<file path="config.mk">
export PLATFORM = ihp-sg13g2
export DESIGN_NAME = apb_master_bridge_flat
export DESIGN_NICKNAME = d
export VERILOG_FILES = /design/src/rtl/apb_master_bridge_if.sv /design/src/rtl/apb_master_bridge.sv /design/src/flat_wrapper.sv
export SDC_FILE = /design/constraint.sdc
export NUM_CORES = 1
export LEC_CHECK = 0
export ABC_AREA = 1
export BUFFER_PORTS_ARGS = -buffer_cell sg13g2_buf_2
export CAP_MARGIN = 30
export CORE_UTILIZATION = 40
export DETAILED_ROUTE_END_ITERATION = 12
export PLACE_DENSITY = 0.77
export SLEW_MARGIN = 20
export SYNTH_ARGS = -nofsm -noshare
export SYNTH_HDL_FRONTEND = slang
export SYNTH_SLANG_ARGS = --single-unit
</file>
<file path="constraint.sdc">
create_clock -name clk -period 2.6 [get_ports clk]
set_clock_uncertainty 0.2 [all_clocks]
set_input_delay 0.52 -clock clk [delete_from_list [all_inputs] [get_ports clk]]
set_output_delay 0.52 -clock clk [all_outputs]
set_load 0.01 [all_outputs]
</file>
<file path="src/rtl/apb_master_bridge_if.sv">
// Bundle of the command/response handshake and the APB bus driven by
// apb_master_bridge. The master modport is the bridge's view; the slave
// modport is the view of whatever surrounds it (driver plus APB slave).
interface apb_master_bridge_if;
  logic        cmd_valid;
  logic        cmd_ready;
  logic        cmd_write;
  logic [4:0]  cmd_addr;
  logic [31:0] cmd_wdata;
  logic [3:0]  cmd_strb;
  logic [2:0]  cmd_prot;
  logic        rsp_valid;
  logic [31:0] rsp_rdata;
  logic        rsp_err;
  logic        rsp_timeout;
  logic        psel;
  logic        penable;
  logic        pwrite;
  logic [4:0]  addr;
  logic [31:0] pwdata;
  logic [3:0]  pstrobe;
  logic [2:0]  Prot;
  logic        pready;
  logic        pslverr;
  logic [31:0] prdata;

  modport master (
    input  cmd_valid, cmd_write, cmd_addr, cmd_wdata, cmd_strb, cmd_prot,
    input  pready, pslverr, prdata,
    output cmd_ready, rsp_valid, rsp_rdata, rsp_err, rsp_timeout,
    output psel, penable, pwrite, addr, pwdata, pstrobe, Prot
  );

  modport slave (
    output cmd_valid, cmd_write, cmd_addr, cmd_wdata, cmd_strb, cmd_prot,
    output pready, pslverr, prdata,
    input  cmd_ready, rsp_valid, rsp_rdata, rsp_err, rsp_timeout,
    input  psel, penable, pwrite, addr, pwdata, pstrobe, Prot
  );
endinterface

</file>
<file path="src/rtl/apb_master_bridge.sv">
// APB initiator: takes one command at a time, runs an APB setup/access
// transfer with wait-state support and an optional pready timeout, and
// returns a one-cycle response pulse. Every output comes from a register.
module apb_master_bridge #(
  parameter int TIMEOUT_CYCLES = 16,  // 0 disables the timeout
  parameter int CNT_W          = 8
) (
  input logic                 clk,
  input logic                 resetn,
  apb_master_bridge_if.master bus
);

  typedef enum logic [1:0] {IDLE, SETUP, ACCESS} state_t;

  localparam bit              TIMEOUT_EN = (TIMEOUT_CYCLES != 0);
  localparam logic [CNT_W-1:0] CNT_LAST  =
    CNT_W'((TIMEOUT_CYCLES > 0) ? (TIMEOUT_CYCLES - 1) : 0);

  state_t            state_reg, state_next;
  logic [CNT_W-1:0]  cnt_reg, cnt_next;
  logic              cmd_ready_reg, cmd_ready_next;
  logic              psel_reg, psel_next;
  logic              penable_reg, penable_next;
  logic              pwrite_reg, pwrite_next;
  logic [4:0]        addr_reg, addr_next;
  logic [31:0]       pwdata_reg, pwdata_next;
  logic [3:0]        pstrobe_reg, pstrobe_next;
  logic [2:0]        prot_reg, prot_next;
  logic              rsp_valid_reg, rsp_valid_next;
  logic [31:0]       rsp_rdata_reg, rsp_rdata_next;
  logic              rsp_err_reg, rsp_err_next;
  logic              rsp_timeout_reg, rsp_timeout_next;

  // State, wait counter and all output registers; reset leaves only cmd_ready set.
  always_ff @(posedge clk or negedge resetn) begin
    if (!resetn) begin
      state_reg       <= IDLE;
      cnt_reg         <= '0;
      cmd_ready_reg   <= 1'b1;
      psel_reg        <= 1'b0;
      penable_reg     <= 1'b0;
      pwrite_reg      <= 1'b0;
      addr_reg        <= '0;
      pwdata_reg      <= '0;
      pstrobe_reg     <= '0;
      prot_reg        <= '0;
      rsp_valid_reg   <= 1'b0;
      rsp_rdata_reg   <= '0;
      rsp_err_reg     <= 1'b0;
      rsp_timeout_reg <= 1'b0;
    end else begin
      state_reg       <= state_next;
      cnt_reg         <= cnt_next;
      cmd_ready_reg   <= cmd_ready_next;
      psel_reg        <= psel_next;
      penable_reg     <= penable_next;
      pwrite_reg      <= pwrite_next;
      addr_reg        <= addr_next;
      pwdata_reg      <= pwdata_next;
      pstrobe_reg     <= pstrobe_next;
      prot_reg        <= prot_next;
      rsp_valid_reg   <= rsp_valid_next;
      rsp_rdata_reg   <= rsp_rdata_next;
      rsp_err_reg     <= rsp_err_next;
      rsp_timeout_reg <= rsp_timeout_next;
    end
  end

  // Next-state and next-output logic; everything holds unless a state acts on it.
  always_comb begin
    state_next       = state_reg;
    cnt_next         = cnt_reg;
    cmd_ready_next   = cmd_ready_reg;
    psel_next        = psel_reg;
    penable_next     = penable_reg;
    pwrite_next      = pwrite_reg;
    addr_next        = addr_reg;
    pwdata_next      = pwdata_reg;
    pstrobe_next     = pstrobe_reg;
    prot_next        = prot_reg;
    rsp_valid_next   = 1'b0;  // response is a single-cycle pulse
    rsp_rdata_next   = rsp_rdata_reg;
    rsp_err_next     = rsp_err_reg;
    rsp_timeout_next = rsp_timeout_reg;

    case (state_reg)
      IDLE: begin
        if (bus.cmd_valid) begin
          pwrite_next    = bus.cmd_write;
          addr_next      = bus.cmd_addr;
          pwdata_next    = bus.cmd_wdata;
          pstrobe_next   = bus.cmd_strb;
          prot_next      = bus.cmd_prot;
          cmd_ready_next = 1'b0;
          psel_next      = 1'b1;
          cnt_next       = '0;
          state_next     = SETUP;
        end
      end
      SETUP: begin
        penable_next = 1'b1;
        state_next   = ACCESS;
      end
      ACCESS: begin
        // pready wins over the timeout when both land on the same cycle
        if (bus.pready) begin
          psel_next        = 1'b0;
          penable_next     = 1'b0;
          cmd_ready_next   = 1'b1;
          rsp_valid_next   = 1'b1;
          rsp_err_next     = bus.pslverr;
          rsp_timeout_next = 1'b0;
          rsp_rdata_next   = pwrite_reg ? 32'd0 : bus.prdata;
          state_next       = IDLE;
        end else if (TIMEOUT_EN && (cnt_reg == CNT_LAST)) begin
          psel_next        = 1'b0;
          penable_next     = 1'b0;
          cmd_ready_next   = 1'b1;
          rsp_valid_next   = 1'b1;
          rsp_err_next     = 1'b1;
          rsp_timeout_next = 1'b1;
          rsp_rdata_next   = 32'd0;
          state_next       = IDLE;
        end else begin
          cnt_next = cnt_reg + CNT_W'(1);
        end
      end
      default: begin
        state_next = IDLE;
      end
    endcase
  end

  assign bus.cmd_ready   = cmd_ready_reg;
  assign bus.psel        = psel_reg;
  assign bus.penable     = penable_reg;
  assign bus.pwrite      = pwrite_reg;
  assign bus.addr        = addr_reg;
  assign bus.pwdata      = pwdata_reg;
  assign bus.pstrobe     = pstrobe_reg;
  assign bus.Prot        = prot_reg;
  assign bus.rsp_valid   = rsp_valid_reg;
  assign bus.rsp_rdata   = rsp_rdata_reg;
  assign bus.rsp_err     = rsp_err_reg;
  assign bus.rsp_timeout = rsp_timeout_reg;

endmodule

</file>
<file path="src/flat_wrapper.sv">
// flat-port wrapper written by rule: the top's interface ports become plain ports
module apb_master_bridge_flat 
#(
  parameter int TIMEOUT_CYCLES = 16,                           
  parameter int CNT_W          = 8
)
  (clk, resetn, bus_cmd_valid, bus_cmd_write, bus_cmd_addr, bus_cmd_wdata, bus_cmd_strb, bus_cmd_prot, bus_pready, bus_pslverr, bus_prdata, bus_cmd_ready, bus_rsp_valid, bus_rsp_rdata, bus_rsp_err, bus_rsp_timeout, bus_psel, bus_penable, bus_pwrite, bus_addr, bus_pwdata, bus_pstrobe, bus_Prot);
  apb_master_bridge_if bus_i ();
  input logic clk;
  input logic resetn;
  input wire logic [$bits(bus_i.cmd_valid)-1:0] bus_cmd_valid;
  input wire logic [$bits(bus_i.cmd_write)-1:0] bus_cmd_write;
  input wire logic [$bits(bus_i.cmd_addr)-1:0] bus_cmd_addr;
  input wire logic [$bits(bus_i.cmd_wdata)-1:0] bus_cmd_wdata;
  input wire logic [$bits(bus_i.cmd_strb)-1:0] bus_cmd_strb;
  input wire logic [$bits(bus_i.cmd_prot)-1:0] bus_cmd_prot;
  input wire logic [$bits(bus_i.pready)-1:0] bus_pready;
  input wire logic [$bits(bus_i.pslverr)-1:0] bus_pslverr;
  input wire logic [$bits(bus_i.prdata)-1:0] bus_prdata;
  output wire logic [$bits(bus_i.cmd_ready)-1:0] bus_cmd_ready;
  output wire logic [$bits(bus_i.rsp_valid)-1:0] bus_rsp_valid;
  output wire logic [$bits(bus_i.rsp_rdata)-1:0] bus_rsp_rdata;
  output wire logic [$bits(bus_i.rsp_err)-1:0] bus_rsp_err;
  output wire logic [$bits(bus_i.rsp_timeout)-1:0] bus_rsp_timeout;
  output wire logic [$bits(bus_i.psel)-1:0] bus_psel;
  output wire logic [$bits(bus_i.penable)-1:0] bus_penable;
  output wire logic [$bits(bus_i.pwrite)-1:0] bus_pwrite;
  output wire logic [$bits(bus_i.addr)-1:0] bus_addr;
  output wire logic [$bits(bus_i.pwdata)-1:0] bus_pwdata;
  output wire logic [$bits(bus_i.pstrobe)-1:0] bus_pstrobe;
  output wire logic [$bits(bus_i.Prot)-1:0] bus_Prot;
  assign bus_i.cmd_valid = bus_cmd_valid;
  assign bus_i.cmd_write = bus_cmd_write;
  assign bus_i.cmd_addr = bus_cmd_addr;
  assign bus_i.cmd_wdata = bus_cmd_wdata;
  assign bus_i.cmd_strb = bus_cmd_strb;
  assign bus_i.cmd_prot = bus_cmd_prot;
  assign bus_i.pready = bus_pready;
  assign bus_i.pslverr = bus_pslverr;
  assign bus_i.prdata = bus_prdata;
  assign bus_cmd_ready = bus_i.cmd_ready;
  assign bus_rsp_valid = bus_i.rsp_valid;
  assign bus_rsp_rdata = bus_i.rsp_rdata;
  assign bus_rsp_err = bus_i.rsp_err;
  assign bus_rsp_timeout = bus_i.rsp_timeout;
  assign bus_psel = bus_i.psel;
  assign bus_penable = bus_i.penable;
  assign bus_pwrite = bus_i.pwrite;
  assign bus_addr = bus_i.addr;
  assign bus_pwdata = bus_i.pwdata;
  assign bus_pstrobe = bus_i.pstrobe;
  assign bus_Prot = bus_i.Prot;
  apb_master_bridge #(.TIMEOUT_CYCLES(TIMEOUT_CYCLES), .CNT_W(CNT_W)) u_core (.clk(clk), .resetn(resetn), .bus(bus_i));
endmodule
</file>
==> results of run 1 <==
worst min-delay path by stage:
| stage | cells after the start | from | slack [ns] | to |
|---|---|---|---|---|
| after floorplan | 2 | u_core.cnt_reg[3] | 0.07 | u_core.cnt_reg[3] |
| after global placement | 2 | u_core.cnt_reg[3] | 0.09 | u_core.cnt_reg[3] |
| after detailed placement | 2 | u_core.bus.rsp_rdata[14] | 0.09 | u_core.bus.rsp_rdata[14] |
| after CTS | 2 | u_core.cnt_reg[3] | 0.10 | u_core.cnt_reg[3] |
| after global routing | 2 | u_core.bus.rsp_rdata[0] | 0.12 | u_core.bus.rsp_rdata[0] |
| final | 2 | u_core.bus.rsp_rdata[25] | 0.1 | u_core.bus.rsp_rdata[25] |
metal layers:
layer,vias to the layer above,wire length [µm],global-route usage (%)
Metal1,1557,-,-
Metal2,1319,8240,18.4
Metal3,15,6550,11.3
Metal4,0,65,0
Metal5,-,0,0
cell usage after synthesis:
master	count	share of area, %
dfrbpq_1	93	66
inv_1	51	4.0
mux2_1	45	12
nand3_1	38	5.0
o21ai_1	37	4.8
nand2_1	15	1.6
a21oi_1	9	1.2
nor2_1	9	0.94
buf_1	7	0.73
buf_8	6	2.0
buf_2	3	0.39
nand2_2	3	0.47
inv_2	2	0.21
nand3b_1	2	0.37
a21o_1	1	0.18
a21oi_2	1	0.21
a22oi_1	1	0.16
nor2b_1	1	0.13
nor3_2	1	0.24
cells by family after synthesis:
logic type             Yosys count  share of synthesized area (%)
multiplexers                    45                           11.8
AO/OA/AOI/OAI                   49                           6.56
AND/OR/NAND/NOR                 69                           8.68
buffers and inverters           69                           7.37
flip-flops                      93                           65.6
report_power, final:
part	switching, mW	total (mW)	internal [mW]
Combinational	0.660	1.38	0.715
Sequential	0.226	3.07	2.85
Clock	0.350	0.818	0.467
Total	1.24	5.27	4.03
stage by stage:
| stage | worst slack (ns) | area, µm² | std cells |
|---|---|---|---|
| 6_report | 0.947 | 8900 | 532 |
| 3_3_place_gp | 0.804 | 8500 | 512 |
| 5_1_grt | 0.790 | 8900 | 532 |
| 3_5_place_dp | 0.751 | 8500 | 512 |
| 2_1_floorplan | 1.13 | 6940 | 325 |
| 4_1_cts | 0.940 | 8900 | 532 |
final cells by class:
cell class                      count  area [µm²]
Multi-Input combinational cell    163        1870
Fill cell                         900        7940
Timing Repair Buffer              203        1770
Inverter                           53         292
Sequential cell                    93        4560
Clock buffer                       17         392
Clock inverter                      3        16.3
tightest hold or removal path: stages (launching register included):
cell,delay [ns]
dfrbpq_1,0.18
inv_1,0.03
o21ai_1,0.05
==> results.ini, run 1 <==
[sta]
worst_hold_slack_ns=0.0988
hold_viol=0
slew-limit-headroom_pct=89.2
tightest_slew_ns=0.270
finalCritPeriodShare_pct=63.6
fin_crit_ns=1.65
setup_viol=0
rsz0062_at_grt=false
drv_fanout=1
maxSlewViolCount=0
fmax_mhz=605
tns_ns=0

[global_routing]
grt_pass1_vias=3091
grtUsageTotal_pct=7.21
antenna_found_initial=0
grt_pass1_wl_um=22400
grt_max_degree=17
grt_overflow=0

[floorplan]
die_w_um=167
io_pins=165
fp.dieArea_mm2=0.0278
n_tap_cell=0
start_util_pct=41.2
core_mm2=0.0168
row_count=34
fp.dieH_um=167

[layout]
final_common_cell=buf_2
utilization_pct=52.9
area_growth_pct=28.3
antenna_cells=0
layout_common_cells=165 x buf_2, 93 x dfrbpq_1, 54 x inv_1
drive_above_1_share_pct=35.5
nNetsFinal=613

[drt]
drt-initial-drc-count=113
wl_per_cell_um=27.9
ant_nets=0
vias=2891
wl_um=14900
first_pass_iters=4
drc=0
avgViaCountPerCell=5.43

[clock_tree]
cts_hold_buf=0
clock_sinks=93
cts_tree=done
clk_latency_ns=0.33
cts_resized=0
htreeDepth=4
numCtsBuffers=17
cts-root-buf=buf_4
path_clk_slew_ns=0.04
cts_setup_buffers=0
cts_buffer_depth=2

[setup_path]
cp_slowest_stage_delay_ns=0.21
rr_worst_depth=8
path_cells=nand2_2 > nor3_2 > nand2_2 > a21oi_2 > buf_1 > buf_1 > nand3_1 > o21ai_1
r2r_end=u_core.bus.rsp_rdata[28]
slowest_stage=dfrbpq_1
critical_path.max_fanout=8
ff2ff_setup_slack_ns=0.95
cp_num_cells=8
critPathLaunchType=flop
arrival_ns=1.65
end_kind=flop
critical_path_class=reg -> reg
critPathRequiredTime_ns=2.60
path_buf_inv=2
r2r-start=u_core.cnt_reg[0]
cp_top_family=simple AND/OR/NAND/NOR gates
crit_end=u_core.bus.rsp_rdata[28]
crit_start=u_core.cnt_reg[0]

[outcome]
status=complete, but fails checks
violations=fanout limit

[yosys]
synth_seq_cells=93
synth-seq-area-share_pct=65.6
synthCells=325
synth_cell_types=19
synth.avg_cell_area_um2=21.4
synth_nets=407
yosysWarnings=1
syn_area_mm2=0.00694

[pwr]
p_per_area_mw_per_mm2=591
finalPower_mw=5.27
ir_drop_uv=6220
p_leak_nw=560

[place]
place_hpwl_um=12200
io_buffers=164
place_congestion=0.563

[worst_hold_path]
hp-class=reg -> reg

[flow_run]
maxCapViolCount=0

No activity file was read; power rests on OpenSTA's default activity.
==> run 2: changes to the inputs <==
==> constraint.sdc (replaced) <==
create_clock -name clk -period 1.6 [get_ports clk]
set_clock_uncertainty 0.2 [all_clocks]
set_input_delay 0.32 -clock clk [delete_from_list [all_inputs] [get_ports clk]]
set_output_delay 0.32 -clock clk [all_outputs]
set_load 0.01 [all_outputs]
==> run 2 against run 1 <==
  * The run still ends with fanout limit unresolved
  * Total power is 66% higher
  * Count of clock-buffer cells in the layout stayed put
  * Clock power is 60% higher
  * Highest routed layer unchanged
==> results.ini, run 2 (synthesized netlist as in run 1, its figures left out) <==
[sta]
finalCritPeriodShare_pct=92.1  ; was 63.6%
drv_fanout=1  ; unchanged
fmax_mhz=679  ; was 605 MHz
rsz0062_at_grt=false  ; unchanged
maxSlewViolCount=0  ; unchanged
slew-limit-headroom_pct=86.5  ; was 89.2%
hold_viol=0  ; unchanged
tightest_slew_ns=0.340  ; was 0.270 ns
fin_crit_ns=1.47  ; was 1.65 ns
setup_viol=0  ; unchanged
tns_ns=0  ; unchanged

[drt]
drc=0  ; unchanged
ant_nets=0  ; unchanged
wl_um=17000  ; was 14900 µm
avgViaCountPerCell=5.36  ; was 5.43
first_pass_iters=4  ; unchanged
wl_per_cell_um=27.7  ; was 27.9 µm
vias=3300  ; was 2891
drt-initial-drc-count=126  ; was 113

[setup_path]
critPathLaunchType=flop  ; unchanged
critPathRequiredTime_ns=1.61  ; was 2.60 ns
cp_slowest_stage_delay_ns=0.22  ; was 0.21 ns
path_buf_inv=3  ; was 2
slowest_stage=dfrbpq_1  ; unchanged
path_cells=nand2_2 > nor3_2 > nand2_2 > a21oi_2 > buf_2 > buf_1 > buf_1 > o21ai_1  ; was nand2_2 > nor3_2 > nand2_2 > a21oi_2 > buf_1 > buf_1 > nand3_1 > o21ai_1
r2r_end=u_core.bus.rsp_rdata[14]  ; was u_core.bus.rsp_rdata[28]
end_kind=flop  ; unchanged
ff2ff_setup_slack_ns=0.13  ; was 0.95 ns
cp_top_family=buffers and inverters  ; was simple AND/OR/NAND/NOR gates
arrival_ns=1.49  ; was 1.65 ns
critical_path.max_fanout=8  ; unchanged
rr_worst_depth=8  ; unchanged
critical_path_class=reg -> reg  ; unchanged
r2r-start=u_core.cnt_reg[0]  ; unchanged

[worst_hold_path]
hp-class=in -> async  ; was reg -> reg

[pwr]
p_leak_nw=503  ; was 560 nW
finalPower_mw=8.77  ; was 5.27 mW
p_per_area_mw_per_mm2=855  ; was 591 mW/mm²
ir_drop_uv=7860  ; was 6220 µV

[layout]
antenna_cells=0  ; unchanged
nNetsFinal=697  ; was 613
area_growth_pct=47.7  ; was 28.3%
design_area_mm2=0.0103  ; was 0.00890 mm²
drive_above_1_share_pct=32.6  ; was 35.5%
layout_common_cells=175 x buf_2, 93 x dfrbpq_1, 78 x dlygate4sd3_1  ; was 165 x buf_2, 93 x dfrbpq_1, 54 x inv_1
final_common_cell=buf_2  ; unchanged

[floorplan]
start_util_pct=41.2  ; unchanged
n_tap_cell=0  ; unchanged
die_w_um=167  ; unchanged
row_count=34  ; unchanged
fp.dieArea_mm2=0.0278  ; unchanged
io_pins=165  ; unchanged
core_mm2=0.0168  ; unchanged
fp.dieH_um=167  ; unchanged

[clock_tree]
htreeDepth=4  ; unchanged
cts-root-buf=buf_4  ; unchanged
cts_buffer_depth=2  ; unchanged
path_clk_slew_ns=0.04  ; about the same
clk_latency_ns=0.33  ; about the same
cts_tree=done  ; unchanged
numCtsBuffers=17  ; unchanged
clock_sinks=93  ; unchanged

[global_routing]
grt_pass1_vias=3509  ; was 3091
antenna_found_initial=0  ; unchanged
grt_pass1_wl_um=25900  ; was 22400 µm
grt_overflow=0  ; unchanged
grtUsageTotal_pct=8.38  ; was 7.21%
grt_max_degree=17  ; unchanged

[outcome]
status=complete, but fails checks  ; unchanged
violations=fanout limit  ; unchanged

[place]
place_hpwl_um=12300  ; was 12200 µm
io_buffers=164  ; unchanged
place_area_mm2=0.00857  ; was 0.00850 mm²
place_congestion=0.562  ; was 0.563

[flow_run]
maxCapViolCount=0  ; unchanged

run 2: where the power goes:
| part | internal, mW | switching [mW] |
|---|---|---|
| clock network | 0.759 | 0.551 |
| registers | 4.63 | 0.386 |
| logic | 1.29 | 1.15 |
| total | 6.67 | 2.09 |
run 2: timing repair:
item | in CTS | in global routing
endpoints found under the hold margin | 78 | 0
setup buffers | 0 | 0
endpoints found under the setup margin | 0 | 5
resized for setup | 0 | 1
hold buffers | 78 | 0
run 2: through the flow:
stage               std cells  util [%]  hold slack (ns)  setup WS, ns
finish                    616      60.9           0.0424         0.126
global route              616      60.9           0.0212       0.00971
CTS                       616      60.9           0.0301         0.111
detailed placement        518      50.9           0.0882         0.106
global placement          518      50.9           0.0801         0.181
floorplan                 325         -           0.0710         0.327
run 2: layer usage:
layer / share of wire, % / global-route usage, % / vias up / wire length, µm
Metal1: - / - / 1735 / -
Metal2: 59 / 23.1 / 1514 / 10100
Metal3: 39 / 11.8 / 51 / 6650
Metal4: 1.5 / 0 / 0 / 262
Metal5: 0 / 0 / - / 0
run 2: worst max path at each step:
stage	from	endpoint	slack [ns]	depth (start not counted)
after CTS	u_core.cnt_reg[0]	u_core.bus.rsp_rdata[17]	0.11	8
after global placement	bus_pready	u_core.bus.rsp_rdata[16]	0.18	6
final	u_core.cnt_reg[0]	u_core.bus.rsp_rdata[14]	0.13	8
after global routing	u_core.cnt_reg[0]	u_core.bus.rsp_rdata[27]	0.01	8
after detailed placement	bus_pready	u_core.bus.rsp_rdata[2]	0.11	6
after floorplan	bus_cmd_valid	u_core.bus.Prot[1]	0.33	5
run 2: final cells by class:
class,instances,area [µm²]
Clock inverter,3,16.3
Clock buffer,17,392
Multi-Input combinational cell,163,1870
Fill cell,817,6590
Inverter,53,292
Sequential cell,93,4560
Timing Repair Buffer,287,3120
run 2: worst register-to-register path, delay by kind of cell (launching register included):
| kind | cells | stage delay, ns |
|---|---|---|
| and+or+nand+nor | 3 | 0.34 |
| buffers and inverters | 3 | 0.44 |
| DFF | 1 | 0.22 |
| AOI/OAI and AO/OA | 2 | 0.14 |
